`src/rtl/pio_rq_wr_gen.sv`:
```
// PIO write-request to PCIe RQ AXI-Stream converter: builds the 128-bit RQ descriptor,
// shifts the DW-aligned payload up by 4 DW through a carry register, and assigns tags.
module pio_rq_wr_gen #(
  parameter int unsigned USER_WIDTH = 128,
  parameter int unsigned DATA_W     = 256
) (
  input  logic                  clk,
  input  logic                  rst,
  input  logic                  align_valid,
  input  logic                  align_last,
  input  logic [USER_WIDTH-1:0] align_user,
  input  logic [DATA_W-1:0]     align_data,
  output logic                  align_ready,
  output logic                  rq_tvalid,
  output logic                  rq_tlast,
  output logic [255:0]          rq_tdata,
  output logic [7:0]            rq_tkeep,
  output logic [59:0]           rq_tuser,
  input  logic                  rq_tready
);

  typedef enum logic [1:0] {HEAD, BODY, FLUSH} state_t;

  state_t       state;
  logic [127:0] carry;
  logic [7:0]   tag;
  logic         sop;
  logic [10:0]  dw_len_q;
  logic [3:0]   fbe_q;
  logic [3:0]   lbe_q;
  logic [11:0]  out_left;

  logic         load;
  logic         take;
  logic [10:0]  in_len;
  logic [10:0]  in_len_m1;
  logic [10:0]  q_len_m1;
  logic [3:0]   in_type;
  logic [3:0]   in_fbe;
  logic [3:0]   in_lbe;
  logic [61:0]  in_addr;
  logic [11:0]  head_left;
  logic         head_short;
  logic         body_short;
  logic [7:0]   tag_cur;
  logic [127:0] desc;
  logic         unused_user;

  function automatic logic [7:0] keep_of(input logic [11:0] n);
    if (n >= 12'd8) begin
      return 8'hFF;
    end
    return 8'((9'd1 << n[2:0]) - 9'd1);
  endfunction

  assign load        = !rq_tvalid || rq_tready;
  assign align_ready = !rst && load && (state != FLUSH);
  assign take        = align_valid && align_ready;

  assign in_len    = align_user[18:8];
  assign in_type   = align_user[107:104];
  assign in_fbe    = align_user[7:4];
  assign in_lbe    = align_user[3:0];
  assign in_addr   = align_user[95:34];
  assign in_len_m1 = in_len - 11'd1;
  assign q_len_m1  = dw_len_q - 11'd1;
  assign head_left = {1'b0, in_len} + 12'd4;

  // The last input beat fits in the shifted output only if it carries at most 4 payload DW.
  assign head_short = !in_len_m1[2];
  assign body_short = !q_len_m1[2];

  // A packet loaded in the same cycle the previous first beat is taken must see the next tag.
  assign tag_cur = tag + {7'd0, rq_tvalid && rq_tready && sop};

  assign desc = {24'd0, tag_cur, 16'd0, 1'b0, in_type, in_len, in_addr, 2'b00};

  assign unused_user = ^align_user;

  always_ff @(posedge clk) begin
    if (rst) begin
      state     <= HEAD;
      carry     <= '0;
      tag       <= '0;
      sop       <= 1'b0;
      dw_len_q  <= '0;
      fbe_q     <= '0;
      lbe_q     <= '0;
      out_left  <= '0;
      rq_tvalid <= 1'b0;
      rq_tlast  <= 1'b0;
      rq_tdata  <= '0;
      rq_tkeep  <= '0;
      rq_tuser  <= '0;
    end else begin
      if (rq_tvalid && rq_tready && sop) begin
        tag <= tag + 8'd1;
      end
      if (load) begin
        rq_tvalid <= 1'b0;
        rq_tlast  <= 1'b0;
        unique case (state)
          HEAD: begin
            if (take) begin
              rq_tvalid <= 1'b1;
              sop       <= 1'b1;
              rq_tdata  <= {align_data[127:0], desc};
              rq_tkeep  <= keep_of(head_left);
              rq_tuser  <= {52'd0, in_lbe, in_fbe};
              carry     <= align_data[255:128];
              dw_len_q  <= in_len;
              fbe_q     <= in_fbe;
              lbe_q     <= in_lbe;
              out_left  <= head_left - 12'd8;
              if (align_last && head_short) begin
                rq_tlast <= 1'b1;
              end else if (align_last) begin
                state <= FLUSH;
              end else begin
                state <= BODY;
              end
            end
          end
          BODY: begin
            if (take) begin
              rq_tvalid <= 1'b1;
              sop       <= 1'b0;
              rq_tdata  <= {align_data[127:0], carry};
              rq_tkeep  <= keep_of(out_left);
              rq_tuser  <= {52'd0, lbe_q, fbe_q};
              carry     <= align_data[255:128];
              out_left  <= out_left - 12'd8;
              if (align_last) begin
                if (body_short) begin
                  rq_tlast <= 1'b1;
                  state    <= HEAD;
                end else begin
                  state <= FLUSH;
                end
              end
            end
          end
          FLUSH: begin
            rq_tvalid <= 1'b1;
            sop       <= 1'b0;
            rq_tlast  <= 1'b1;
            rq_tdata  <= {128'd0, carry};
            rq_tkeep  <= keep_of(out_left);
            rq_tuser  <= {52'd0, lbe_q, fbe_q};
            out_left  <= out_left - 12'd8;
            state     <= HEAD;
          end
          default: state <= HEAD;
        endcase
      end
    end
  end

endmodule

```
`config.mk`:
```
export PLATFORM = ihp-sg13g2
export DESIGN_NAME = pio_rq_wr_gen
export DESIGN_NICKNAME = d
export VERILOG_FILES = /design/src/rtl/pio_rq_wr_gen.sv
export SDC_FILE = /design/constraint.sdc
export NUM_CORES = 1
export LEC_CHECK = 0
export ABC_AREA = 1
export BUFFER_PORTS_ARGS = -buffer_cell sg13g2_buf_2
export CAP_MARGIN = 10
export CORE_UTILIZATION = 52
export DETAILED_ROUTE_END_ITERATION = 10
export PLACE_DENSITY = 0.91
export SYNTH_ARGS = -nofsm -noshare
export SYNTH_HDL_FRONTEND = slang
export SYNTH_SLANG_ARGS = --single-unit
```
`constraint.sdc`:
```
create_clock -name clk -period 1.85 [get_ports clk]
set_clock_uncertainty 0.2 [all_clocks]
set_input_delay 0.2775 -clock clk [delete_from_list [all_inputs] [get_ports clk]]
set_output_delay 0.2775 -clock clk [all_outputs]
set_load 0.05 [all_outputs]
```
`ihp-sg13g2_excerpts/config.mk`:
```
# Excerpt of ihp-sg13g2/config.mk
# The design's config.mk overrides what is set with ?=.
export DONT_USE_CELLS += \
sg13g2_lgcp_1 \
sg13g2_sighold \
sg13g2_slgcp_1 \
sg13g2_dfrbp_2
export IO_PLACER_V ?= Metal2
export IO_PLACER_H ?= Metal3
export MIN_ROUTING_LAYER    ?= Metal2
export MAX_ROUTING_LAYER    ?= Metal5
```
`ihp-sg13g2_excerpts/tech.lef`:
```
# Excerpt of ihp-sg13g2/lef/sg13g2_tech.lef
LAYER Metal1
  TYPE ROUTING ;
  DIRECTION HORIZONTAL ;
  PITCH 0.42 ;
  WIDTH 0.16 ;
END Metal1
LAYER Metal2
  TYPE ROUTING ;
  DIRECTION VERTICAL ;
  PITCH 0.48 ;
  WIDTH 0.20 ;
END Metal2
LAYER Metal3
  TYPE ROUTING ;
  DIRECTION HORIZONTAL ;
  PITCH 0.42 ;
  WIDTH 0.20 ;
END Metal3
LAYER Metal4
  TYPE ROUTING ;
  DIRECTION VERTICAL ;
  PITCH 0.48 ;
  WIDTH 0.20 ;
END Metal4
LAYER Metal5
  TYPE ROUTING ;
  DIRECTION HORIZONTAL ;
  PITCH 0.42 ;
  WIDTH 0.20 ;
END Metal5
# Excerpt of ihp-sg13g2/lef/sg13g2_stdcell.lef
SITE CoreSite
  CLASS CORE ;
  SIZE 0.48 BY 3.78 ;
END CoreSite
```
`ihp-sg13g2_excerpts/setRC.tcl`:
```
# Excerpt of ihp-sg13g2/setRC.tcl
# kohm/um and pF/um, for estimates until the routed wires are extracted.
set_layer_rc -layer Metal2 -resistance 2.53519E-03 -capacitance 1.69121E-04
set_layer_rc -layer Metal3 -resistance 1.54329E-03 -capacitance 1.82832E-04
set_layer_rc -layer Metal4 -resistance 6.31424E-04 -capacitance 1.66454E-04
set_layer_rc -layer Metal5 -resistance 6.84051E-04 -capacitance 8.57431E-05
set_wire_rc -signal -resistance 2.07259E-03 -capacitance 1.73072E-04
set_wire_rc -clock -resistance 2.48603E-03 -capacitance 1.44812E-04
```
`ihp-sg13g2_excerpts/cells.lib`:
```
/* Parts of the Liberty data used for synthesis and timing (excerpt, values as in the source). It
   holds, for a selection of cell families, the type with the most instances after synthesis of the
   first run. Some cells of the worst setup path after layout of the first run are included. Delay
   tables are given for some arcs of that path, cut to the rows and columns near its slews and
   loads. Further tables are examples, with their first few index points only. Everything else is
   left out. */
/* ihp-sg13g2/lib/sg13g2_stdcell_typ_1p20V_25C.lib */
library (sg13g2_stdcell_typ_1p20V_25C) {
  delay_model : table_lookup;
  capacitive_load_unit (1,pf);
  leakage_power_unit : "1pW";
  time_unit : "1ns";
  voltage_unit : "1V";
  nom_temperature : 25;
  nom_voltage : 1.2;
  operating_conditions (sg13g2_stdcell_typ_1p20V_25C) {
    process : 1;
    temperature : 25;
    voltage : 1.2;
  }
  lu_table_template (TIMING_DELAY_7x7ds1) {
    variable_1 : input_net_transition;
    variable_2 : total_output_net_capacitance;
  }
  power_lut_template (passive_POWER_7x1ds1) {
    variable_1 : input_transition_time;
  }
  cell (sg13g2_a21oi_1) {
    area : 9.072;
    cell_leakage_power : 114.477;
    pin (Y) {
      direction : "output";
      function : "!((A1*A2)+B1)";
    }
    pin (A1) {
      direction : "input";
      capacitance : 0.00301392;
      rise_capacitance : 0.00298592;
      fall_capacitance : 0.00304192;
    }
    pin (A2) {
      direction : "input";
      capacitance : 0.00304949;
      rise_capacitance : 0.00309582;
      fall_capacitance : 0.00300316;
    }
    pin (B1) {
      direction : "input";
      capacitance : 0.00287829;
      rise_capacitance : 0.0029488;
      fall_capacitance : 0.00280779;
    }
  }
  cell (sg13g2_a21oi_2) {
    area : 14.5152;
    pin (Y) {
      direction : "output";
      function : "!((A1*A2)+B1)";
      timing () {
        related_pin : "A1";
        timing_sense : negative_unate;
        timing_type : combinational;
        cell_rise (TIMING_DELAY_7x7ds1) {
          index_1 ("0.0186, 0.0966");
          index_2 ("0.001, 0.0468");
          values ( \
            "0.0426892, 0.17852", \
            "0.0672979, 0.210893" \
          );
        }
      }
    }
    pin (A1) {
      direction : "input";
      capacitance : 0.00581304;
      rise_capacitance : 0.00575811;
      fall_capacitance : 0.00586796;
    }
    pin (A2) {
      direction : "input";
      capacitance : 0.00608028;
      rise_capacitance : 0.00617136;
      fall_capacitance : 0.0059892;
    }
    pin (B1) {
      direction : "input";
      capacitance : 0.00564011;
      rise_capacitance : 0.00578165;
      fall_capacitance : 0.00549856;
    }
  }
  cell (sg13g2_and2_2) {
    area : 10.8864;
    pin (X) {
      direction : "output";
      function : "(A*B)";
      timing () {
        related_pin : "B";
        timing_sense : positive_unate;
        timing_type : combinational;
        cell_rise (TIMING_DELAY_7x7ds1) {
          index_1 ("0.0186, 0.0966, 0.174");
          index_2 ("0.001, 0.0468, 0.078");
          values ( \
            "0.0863817, 0.164218, 0.208246", \
            "0.119986, 0.198528, 0.24261", \
            "0.144608, 0.224905, 0.269037" \
          );
        }
      }
    }
    pin (A) {
      direction : "input";
      capacitance : 0.00253864;
      rise_capacitance : 0.00254264;
      fall_capacitance : 0.00253463;
    }
    pin (B) {
      direction : "input";
      capacitance : 0.00255322;
      rise_capacitance : 0.00261141;
      fall_capacitance : 0.00249503;
    }
  }
  cell (sg13g2_buf_4) {
    area : 14.5152;
    pin (X) {
      direction : "output";
      function : "A";
      timing () {
        related_pin : "A";
        timing_sense : positive_unate;
        timing_type : combinational;
        cell_rise (TIMING_DELAY_7x7ds1) {
          index_1 ("0.0186, 0.0966");
          index_2 ("0.001, 0.0936");
          values ( \
            "0.0708627, 0.146472", \
            "0.112562, 0.189354" \
          );
        }
      }
    }
    pin (A) {
      direction : "input";
      capacitance : 0.00370215;
      rise_capacitance : 0.0038592;
      fall_capacitance : 0.00354511;
    }
  }
  cell (sg13g2_dfrbpq_1) {
    area : 48.9888;
    cell_leakage_power : 510.516;
    pin (Q) {
      direction : "output";
      function : "IQ";
    }
    pin (CLK) {
      direction : "input";
      capacitance : 0.00276968;
      rise_capacitance : 0.00296935;
      fall_capacitance : 0.00253673;
      internal_power () {
        rise_power (passive_POWER_7x1ds1) {
          index_1 ("0.0186, 0.0966, 0.174");
          values ( \
            "0.0110468, 0.0106605, 0.0106869" \
          );
        }
      }
    }
    pin (D) {
      direction : "input";
      capacitance : 0.00141962;
      rise_capacitance : 0.00140953;
      fall_capacitance : 0.00142972;
    }
    pin (RESET_B) {
      direction : "input";
      capacitance : 0.00508666;
      rise_capacitance : 0.00509659;
      fall_capacitance : 0.00507838;
    }
    ff (IQ,IQN) {
      clear : "RESET_B'";
      clocked_on : "CLK";
      next_state : "D";
    }
  }
  cell (sg13g2_nand2_2) {
    area : 10.8864;
    pin (Y) {
      direction : "output";
      function : "!(A*B)";
      timing () {
        related_pin : "A";
        timing_sense : negative_unate;
        timing_type : combinational;
        cell_fall (TIMING_DELAY_7x7ds1) {
          index_1 ("0.0186, 0.0966, 0.174");
          index_2 ("0.001, 0.0468");
          values ( \
            "0.027759, 0.128487", \
            "0.0486642, 0.169885", \
            "0.0604594, 0.205843" \
          );
        }
      }
    }
    pin (A) {
      direction : "input";
      capacitance : 0.00559162;
      rise_capacitance : 0.00568422;
      fall_capacitance : 0.00549903;
    }
    pin (B) {
      direction : "input";
      capacitance : 0.00571313;
      rise_capacitance : 0.00595231;
      fall_capacitance : 0.00547395;
    }
  }
  cell (sg13g2_nor3_2) {
    area : 16.3296;
    pin (Y) {
      direction : "output";
      function : "!(A+B+C)";
      timing () {
        related_pin : "C";
        timing_sense : negative_unate;
        timing_type : combinational;
        cell_rise (TIMING_DELAY_7x7ds1) {
          index_1 ("0.0186, 0.0966");
          index_2 ("0.001, 0.0468");
          values ( \
            "0.0462979, 0.253526", \
            "0.0695274, 0.282839" \
          );
        }
      }
    }
    pin (A) {
      direction : "input";
      capacitance : 0.00575969;
      rise_capacitance : 0.00569391;
      fall_capacitance : 0.00582547;
    }
    pin (B) {
      direction : "input";
      capacitance : 0.0057518;
      rise_capacitance : 0.00575015;
      fall_capacitance : 0.00575344;
    }
    pin (C) {
      direction : "input";
      capacitance : 0.00557185;
      rise_capacitance : 0.00574315;
      fall_capacitance : 0.00540054;
    }
  }
  cell (sg13g2_o21ai_1) {
    area : 9.072;
    cell_leakage_power : 126.64;
    pin (Y) {
      direction : "output";
      function : "!((A1+A2)*B1)";
    }
    pin (A1) {
      direction : "input";
      capacitance : 0.00337155;
      rise_capacitance : 0.00346418;
      fall_capacitance : 0.00327892;
    }
    pin (A2) {
      direction : "input";
      capacitance : 0.0033406;
      rise_capacitance : 0.00352754;
      fall_capacitance : 0.00315366;
    }
    pin (B1) {
      direction : "input";
      capacitance : 0.00320963;
      rise_capacitance : 0.00329962;
      fall_capacitance : 0.00311964;
    }
  }
}
```
# Use of the excerpt's cells after synthesis of the first run
# cell count area_um2
set synth_cell_usage {}
lappend synth_cell_usage {dfrbpq_1 436 21359.1}
lappend synth_cell_usage {a21oi_1 399 3619.7}
lappend synth_cell_usage {o21ai_1 249 2258.9}
lappend synth_cell_usage {buf_4 18 261.3}
lappend synth_cell_usage {a21oi_2 4 58.1}
lappend synth_cell_usage {nand2_2 4 43.5}
lappend synth_cell_usage {nor3_2 3 49.0}
lappend synth_cell_usage {{types not in the excerpt (27)} 938 7833.3}
lappend synth_cell_usage {total 2051 35483.0}

# Worst setup path after layout of the first run, arc by arc
# Loads are pin plus wire capacitance. Wire resistance can move a delay away from a plain table lookup.
dict set report layout_path_start {
  path_kind {register -> register}
  launch_clock_arrival_ns 0.3502
}
# cell pins edge_in_out input_wire_delay_ns input_slew_ns output_load_pF arc_delay_ns
set layout_arcs {}
lappend layout_arcs {dfrbpq_2 {CLK -> Q} {rise -> fall} 0.0000 0.0261 0.0232 0.2006}
lappend layout_arcs {inv_2 {A -> Y} {fall -> rise} 0.0003 0.0481 0.0132 0.0441}
lappend layout_arcs {nor2_2 {B -> Y} {rise -> fall} 0.0001 0.0378 0.0226 0.0560}
lappend layout_arcs {nor3_2 {C -> Y} {fall -> rise} 0.0003 0.0541 0.0084 0.0907}
lappend layout_arcs {and2_2 {B -> X} {rise -> rise} 0.0001 0.0906 0.0149 0.1412}
lappend layout_arcs {nand2_2 {A -> Y} {rise -> fall} 0.0002 0.0478 0.0111 0.0595}
lappend layout_arcs {a21oi_2 {A1 -> Y} {fall -> rise} 0.0001 0.0482 0.0195 0.1079}
lappend layout_arcs {buf_8 {A -> X} {rise -> rise} 0.0001 0.1075 0.0192 0.1043}
lappend layout_arcs {buf_4 {A -> X} {rise -> rise} 0.0003 0.0269 0.0722 0.1319}
lappend layout_arcs {buf_2 {A -> X} {rise -> rise} 0.0034 0.0866 0.0412 0.1506}
lappend layout_arcs {buf_1 {A -> X} {rise -> rise} 0.0006 0.0933 0.0155 0.1243}
lappend layout_arcs {nand3_1 {A -> Y} {rise -> fall} 0.0001 0.0720 0.0112 0.1268}
lappend layout_arcs {a21oi_1 {A1 -> Y} {fall -> rise} 0.0002 0.1179 0.0125 0.1494}
dict set report layout_capture {
  arrival_time_ns 1.8434
  required_ns 1.8552
  slack_ns 0.0118
}

==> impl_metrics.toml, run 1 <==
[setup_path]
crit_fanout = 8
worstPathCellList = "inv_2, nor2_2, nor3_2, and2_2, nand2_2, a21oi_2, buf_8, buf_4, buf_2, buf_1, nand3_1, a21oi_1"
endpoint_kind = "flip-flop"
worst-setup-path-type = "flip-flop to flip-flop"
critical_path.max_stage_delay_ns = 0.20
crit_path_top_delay_cell = "dfrbpq_2"
required_ns = 1.86
crit_arrival_ns = 1.84
startpoint_type = "flip-flop"

[clocking]
cts.sinks = 436
cts_buffers = 64
clk_pin_slew_ns = 0.03
cts_root_buf = "buf_8"
clock_latency_ns = 0.36
cts_tree = "built"
htreeDepth = 3
clk_path_buf_depth = 3

[routing]
wl_metal3_mm = 54.0
drt_first_iter_violations = 3545
via_per_inst = 6.66
post_drt_wl_per_cell_um = 39.4
drtPass1Iterations = 5
wl_mm = 144
ant_nets = 0
wl_metal4_mm = 25.3
wl_metal2_mm = 62.7
via_count = 24400
drc = 0

[synth]
netlist_instances = 2051
syn_area_per_cell_um2 = 17.3
syn_area_um2 = 35500
yosysWarnings = 1
ys_types = 34
yosysSeqAreaShare_pct = 60.2
yosys_register_bits = 436

[cells_and_area]
finalNetCount = 4044
final_cell_count_no_fill = 3657
layout-drive-gt1-share_pct = 22.4
design_area_um2 = 53700
layout-area-overhead-vs-synth_pct = 51.2
finalCoreUtilization_pct = 80.1

[floorplanning]
rows = 68
ioPinCount = 716
die_y_um = 296
die_area_um2 = 87800
die_w_um = 296
start_util_pct = 53.0
coreArea_um2 = 67000
taps = 0

[sta]
drv_fanout = 0
fin_crit_sh_pct = 99.4
setup_violations = 0
whs_ns = 0.0875
worst_pin_slew_ns = 0.268
maxSlewHeadroom_pct = 89.3
fin_crit_ns = 1.84
max_freq_mhz = 544
tns_ns = 0
hold_viol = 0
fin_ws_ns = 0.0118
slew_violations = 0

[power]
power.density_nw_per_um2 = 506
p_comb_share_pct = 18.7
internal_power_mw = 20.4
ir_worst_vdd_mv = 16.3
seqPwrFrac_pct = 52.9
power_switching_mw = 6.74
p_clk_share_pct = 28.4
power_mw = 27.1
p_leak_nw = 1390
switching_share_pct = 24.8

[flow_run]
maxCapViolCount = 0

[place]
io_buffers = 620
dp.cells = 3241
postPlaceCellArea_um2 = 45100
place_congestion = 0.672
dp_hpwl_mm = 78.8
dp_slack_ns = -0.514

[status]
outcome = "finished, final reports clean"

[global_routing]
first_global_vias = 22400
antenna_found_initial = 2
grt_max_degree = 9
grt_pass1_wl_mm = 196
grt_usage_pct = 19.9
overflow = 0

[min_path]
min_path_type = "flip-flop to flip-flop"
## cells in the mapped netlist (all sizes together)
cell type / number / share of area [%]
a21oi: 403 / 10
a221oi: 3 / 0.12
a22oi: 129 / 3.9
and2: 9 / 0.23
and3: 1 / 0.036
buf: 224 / 6.4
dfrbpq: 436 / 60
inv: 167 / 2.6
nand2: 81 / 1.7
nand2b: 9 / 0.31
nand3: 57 / 1.5
nand3b: 2 / 0.072
nand4: 3 / 0.092
nor2: 249 / 5.2
nor2b: 4 / 0.11
nor3: 11 / 0.34
nor4: 1 / 0.031
o21ai: 249 / 6.4
tiehi: 1 / 0.020
tielo: 1 / 0.020
xnor2: 9 / 0.37
xor2: 2 / 0.082
## worst max-delay path: cells and delay by family, from the launching register on
| kind | cells | cell delay, ns |
|---|---|---|
| buffers and inverters | 5 | 0.54 |
| and+or+nand+nor | 5 | 0.48 |
| AOI/OAI and AO/OA | 2 | 0.26 |
| DFF | 1 | 0.20 |
## cells by family (layout without fill, tap and decap cells)
| logic type | after synthesis | after routing | share of synthesized area [%] |
|---|---|---|---|
| buffers and inverters | 391 | 1509 | 8.97 |
| other | 2 | 490 | 0.0409 |
| and+or+nand+nor | 427 | 427 | 9.54 |
| AOI/OAI and AO/OA | 784 | 784 | 20.8 |
| xor gates and xnor gates | 11 | 11 | 0.450 |
| DFF | 436 | 436 | 60.2 |
## layout by cell type, fill, tap and decap left out, types with 3 or more instances in the layout
master / instances
nand2_1: 76
nand3_1: 57
o21ai_1: 249
nand2_2: 5
tielo: 52
buf_4: 18
a21oi_1: 394
a22oi_1: 129
xnor2_1: 9
buf_16: 57
nand2b_1: 4
a21oi_2: 9
buf_1: 223
tiehi: 436
nand4_1: 3
dfrbpq_1: 434
and2_1: 8
inv_1: 163
nor2_2: 12
buf_2: 672
nor3_1: 8
nor3_2: 3
inv_4: 3
a221oi_1: 3
nand2b_2: 5
buf_8: 29
nor2_1: 237
dlygate4sd3_1: 342
nor2b_1: 3
## sequential cells by signal, summed over array words and instances, names as in the netlist
register / count
out_left: 12
rq_tuser: 8
state: 2
rq_tvalid: 1
carry: 128
dw_len_q: 3
fbe_q: 4
rq_tdata: 256
sop: 1
tag: 8
rq_tkeep: 8
lbe_q: 4
rq_tlast: 1
## cell type report
cell class | count | area (um2)
Inverter | 167 | 924
Antenna cell | 2 | 10.9
Fill cell | 2105 | 13300
Timing Repair Buffer | 1276 | 14100
Tie cell | 488 | 3540
Multi-Input combinational cell | 1222 | 11000
Clock inverter | 1 | 10.9
Sequential cell | 436 | 21400
Clock buffer | 65 | 2750
## timing repair
item,CTS,global route
setup buffers,1,5
hold endpoints to repair,354,0
resized for setup,18,35
hold buffers,342,0
cloned,0,0
endpoints found under the setup margin,93,242
pin swaps,1,7
## path summary, 6_finish.rpt
check / startpoint / end / slack (ns) / depth (start not counted)
hold reg to reg: carry[87] / carry[87] / 0.09 / 2
setup reg to reg: state[1] / rq_tdata[120] / 0.01 / 12
setup / recovery: state[1] / rq_tdata[120] / 0.01 / 12
hold / removal: carry[87] / carry[87] / 0.09 / 2
## power groups by stage
stage / registers [mW] / logic (mW) / clock network, mW
2_1_floorplan: 15.2 / 1.83 / 0
3_3_place_gp: 14.3 / 3.87 / 0
3_5_place_dp: 14.4 / 4.02 / 0
4_1_cts: 14.3 / 4.58 / 7.49
5_1_grt: 14.4 / 5.30 / 7.94
6_report: 14.4 / 5.08 / 7.69
## layer usage
layer	part of all wire (%)	global-route usage, %
Metal2	44	48.7
Metal3	37	26.6
Metal4	18	7.17
Metal5	1.4	0.326
Note: power is estimated with default switching activity, not from simulation.
==> run 2: changes to the inputs <==
Settings changed: CTS_BUF_LIST set to sg13g2_buf_4, RECOVER_POWER set to 25.
==> run 2 against run 1 <==
  * Via count down 0.81%
  * Sequential share of layout area up 1.2 points
  * Fmax down 3.7%
  * Setup slack worse by 0.071 ns
  * The run now ends with max-fanout violations, negative setup slack unresolved
==> impl_metrics.toml, run 2 (synthesis gave the netlist of run 1 again) <==
[status]
outcome = "finished, violations left"
violations = "max-fanout violations, negative setup slack"

[routing]
wl_metal3_mm = 52.4
via_per_inst = 6.49
drt_first_iter_violations = 3152
post_drt_wl_per_cell_um = 36.9
ant_nets = 0
wl_metal2_mm = 60.9
wl_mm = 138
drtPass1Iterations = 5
drc = 0
wl_metal4_mm = 22.8
via_count = 24200

[cells_and_area]
design_area_um2 = 52100
antenna-diode-count = 0
layout-area-overhead-vs-synth_pct = 46.9
layout-drive-gt1-share_pct = 18.1
finalCoreUtilization_pct = 77.8
final_cell_mix = "497 x buf_2, 436 x tiehi, 434 x dfrbpq_1"
mostFrequentLayoutCell = "buf_2"
regMostFlops = "rq_tdata"
reg_top3 = "rq_tdata (256), carry (128), out_left (12)"
final_cell_count_no_fill = 3722
finalNetCount = 4073
n_fill_cell = 2349
largest_register_ffs = 256

[setup_path]
worst-setup-path-type = "flip-flop to flip-flop"
endpoint_kind = "flip-flop"
crit_path_top_delay_cell = "nor2_1"
critical_path.max_stage_delay_ns = 0.25
startpoint_type = "flip-flop"
critPathTopFamily = "buffers and inverters"
reg2reg_setup_slack_ns = -0.06
crit_arrival_ns = 2.00
worstPathCellList = "inv_2, nor2_2, nor3_2, and2_2, nand2_2, a21oi_2, buf_8, inv_4, buf_2, buf_1, a22oi_1, nor2_1"
required_ns = 1.94
path_buf_inv = 5
crit_fanout = 8

[place]
place_congestion = 0.672
dp.cells = 3241
dp_hpwl_mm = 78.8
dp_slack_ns = -0.514
io_buffers = 620
postPlaceCellArea_um2 = 45100

[sta]
fin_crit_ns = 1.91
maxSlewHeadroom_pct = 87.7
max_freq_mhz = 524
drv_fanout = 1
fin_ws_ns = -0.0591
fin_crit_sh_pct = 103
worst_pin_slew_ns = 0.308
tns_ns = -0.0591
whs_ns = 0.0932
setup_violations = 1
slew_violations = 0
hold_viol = 0

[power]
power_mw = 23.8
ir_worst_vdd_mv = 6.74
power.density_nw_per_um2 = 457
p_leak_nw = 1410

[clocking]
clock_latency_ns = 0.46
clk_path_buf_depth = 3
clk_pin_slew_ns = 0.06
htreeDepth = 4
cts.sinks = 436
cts_buffers = 92
cts_root_buf = "buf_4"
cts_tree = "built"

[global_routing]
grt_max_degree = 17
grt_pass1_wl_mm = 192
first_global_vias = 22400
grt_usage_pct = 19.4
antenna_found_initial = 0
overflow = 0

[flow_run]
maxCapViolCount = 0

[min_path]
min_path_type = "flip-flop to flip-flop"

[floorplanning]
taps = 0
ioPinCount = 716
die_area_um2 = 87800
coreArea_um2 = 67000
die_w_um = 296
rows = 68
die_y_um = 296
start_util_pct = 53.0
==> run 2: cell count changes in the layout (fill, tap and decap cells not counted), moves of 5 or more <==
cell	previous run	this run
buf_8	29	19
inv_1	163	188
a21oi_2	9	4
buf_2	672	497
inv_2	2	10
buf_1	223	403
a21oi_1	394	399
buf_4	18	111
buf_16	57	1
==> run 2: power by group <==
group	switching, mW	total (mW)	internal, mW
clock	2.67	4.67	2.00
sequential	0.398	14.3	13.9
combinational	3.29	4.91	1.62
total	6.36	23.8	17.5
==> run 2: worst min-delay path: cells and delay by family (launching register included) <==
kind,cells,cell delay [ns]
AOI/OAI and AO/OA,1,0.05
buffers and inverters,1,0.03
DFF,1,0.18
==> run 2: final timing paths <==
path | from | cells after the start | endpoint
worst max-delay path | state[1] | 12 | rq_tdata[221]
worst min-delay path | carry[89] | 2 | carry[89]
worst max register to register | state[1] | 12 | rq_tdata[221]
worst min register to register | carry[89] | 2 | carry[89]
==> run 2: cell type report <==
cell class | count | area, um2 | share of cell area (%)
multi-input combinational | 1222 | 10900 | 21.0
clock buffer | 97 | 1410 | 2.70
sequential | 436 | 21400 | 41.0
clock inverter | 35 | 216 | 0.414
inverter | 167 | 924 | 1.77
timing repair buffer | 1277 | 13700 | 26.3
tie | 488 | 3540 | 6.79
==> run 2: what timing repair did <==
| item | 4_1_cts | 5_1_grt |
|---|---|---|
| hold endpoints to repair | 361 | 0 |
| setup buffers | 1 | 5 |
| resized for setup | 13 | 26 |
| setup endpoints to repair | 85 | 227 |
| hold buffers | 343 | 0 |
| pin swaps | 1 | 6 |
==> run 2: per-layer routing <==
layer | vias to the layer above | part of all wire (%) | track usage, %
Metal4 | 179 | 17 | 6.53
Metal3 | 2595 | 38 | 26.2
Metal5 | - | 1.0 | 0.237
Metal1 | 10100 | - | -
Metal2 | 11300 | 44 | 47.8
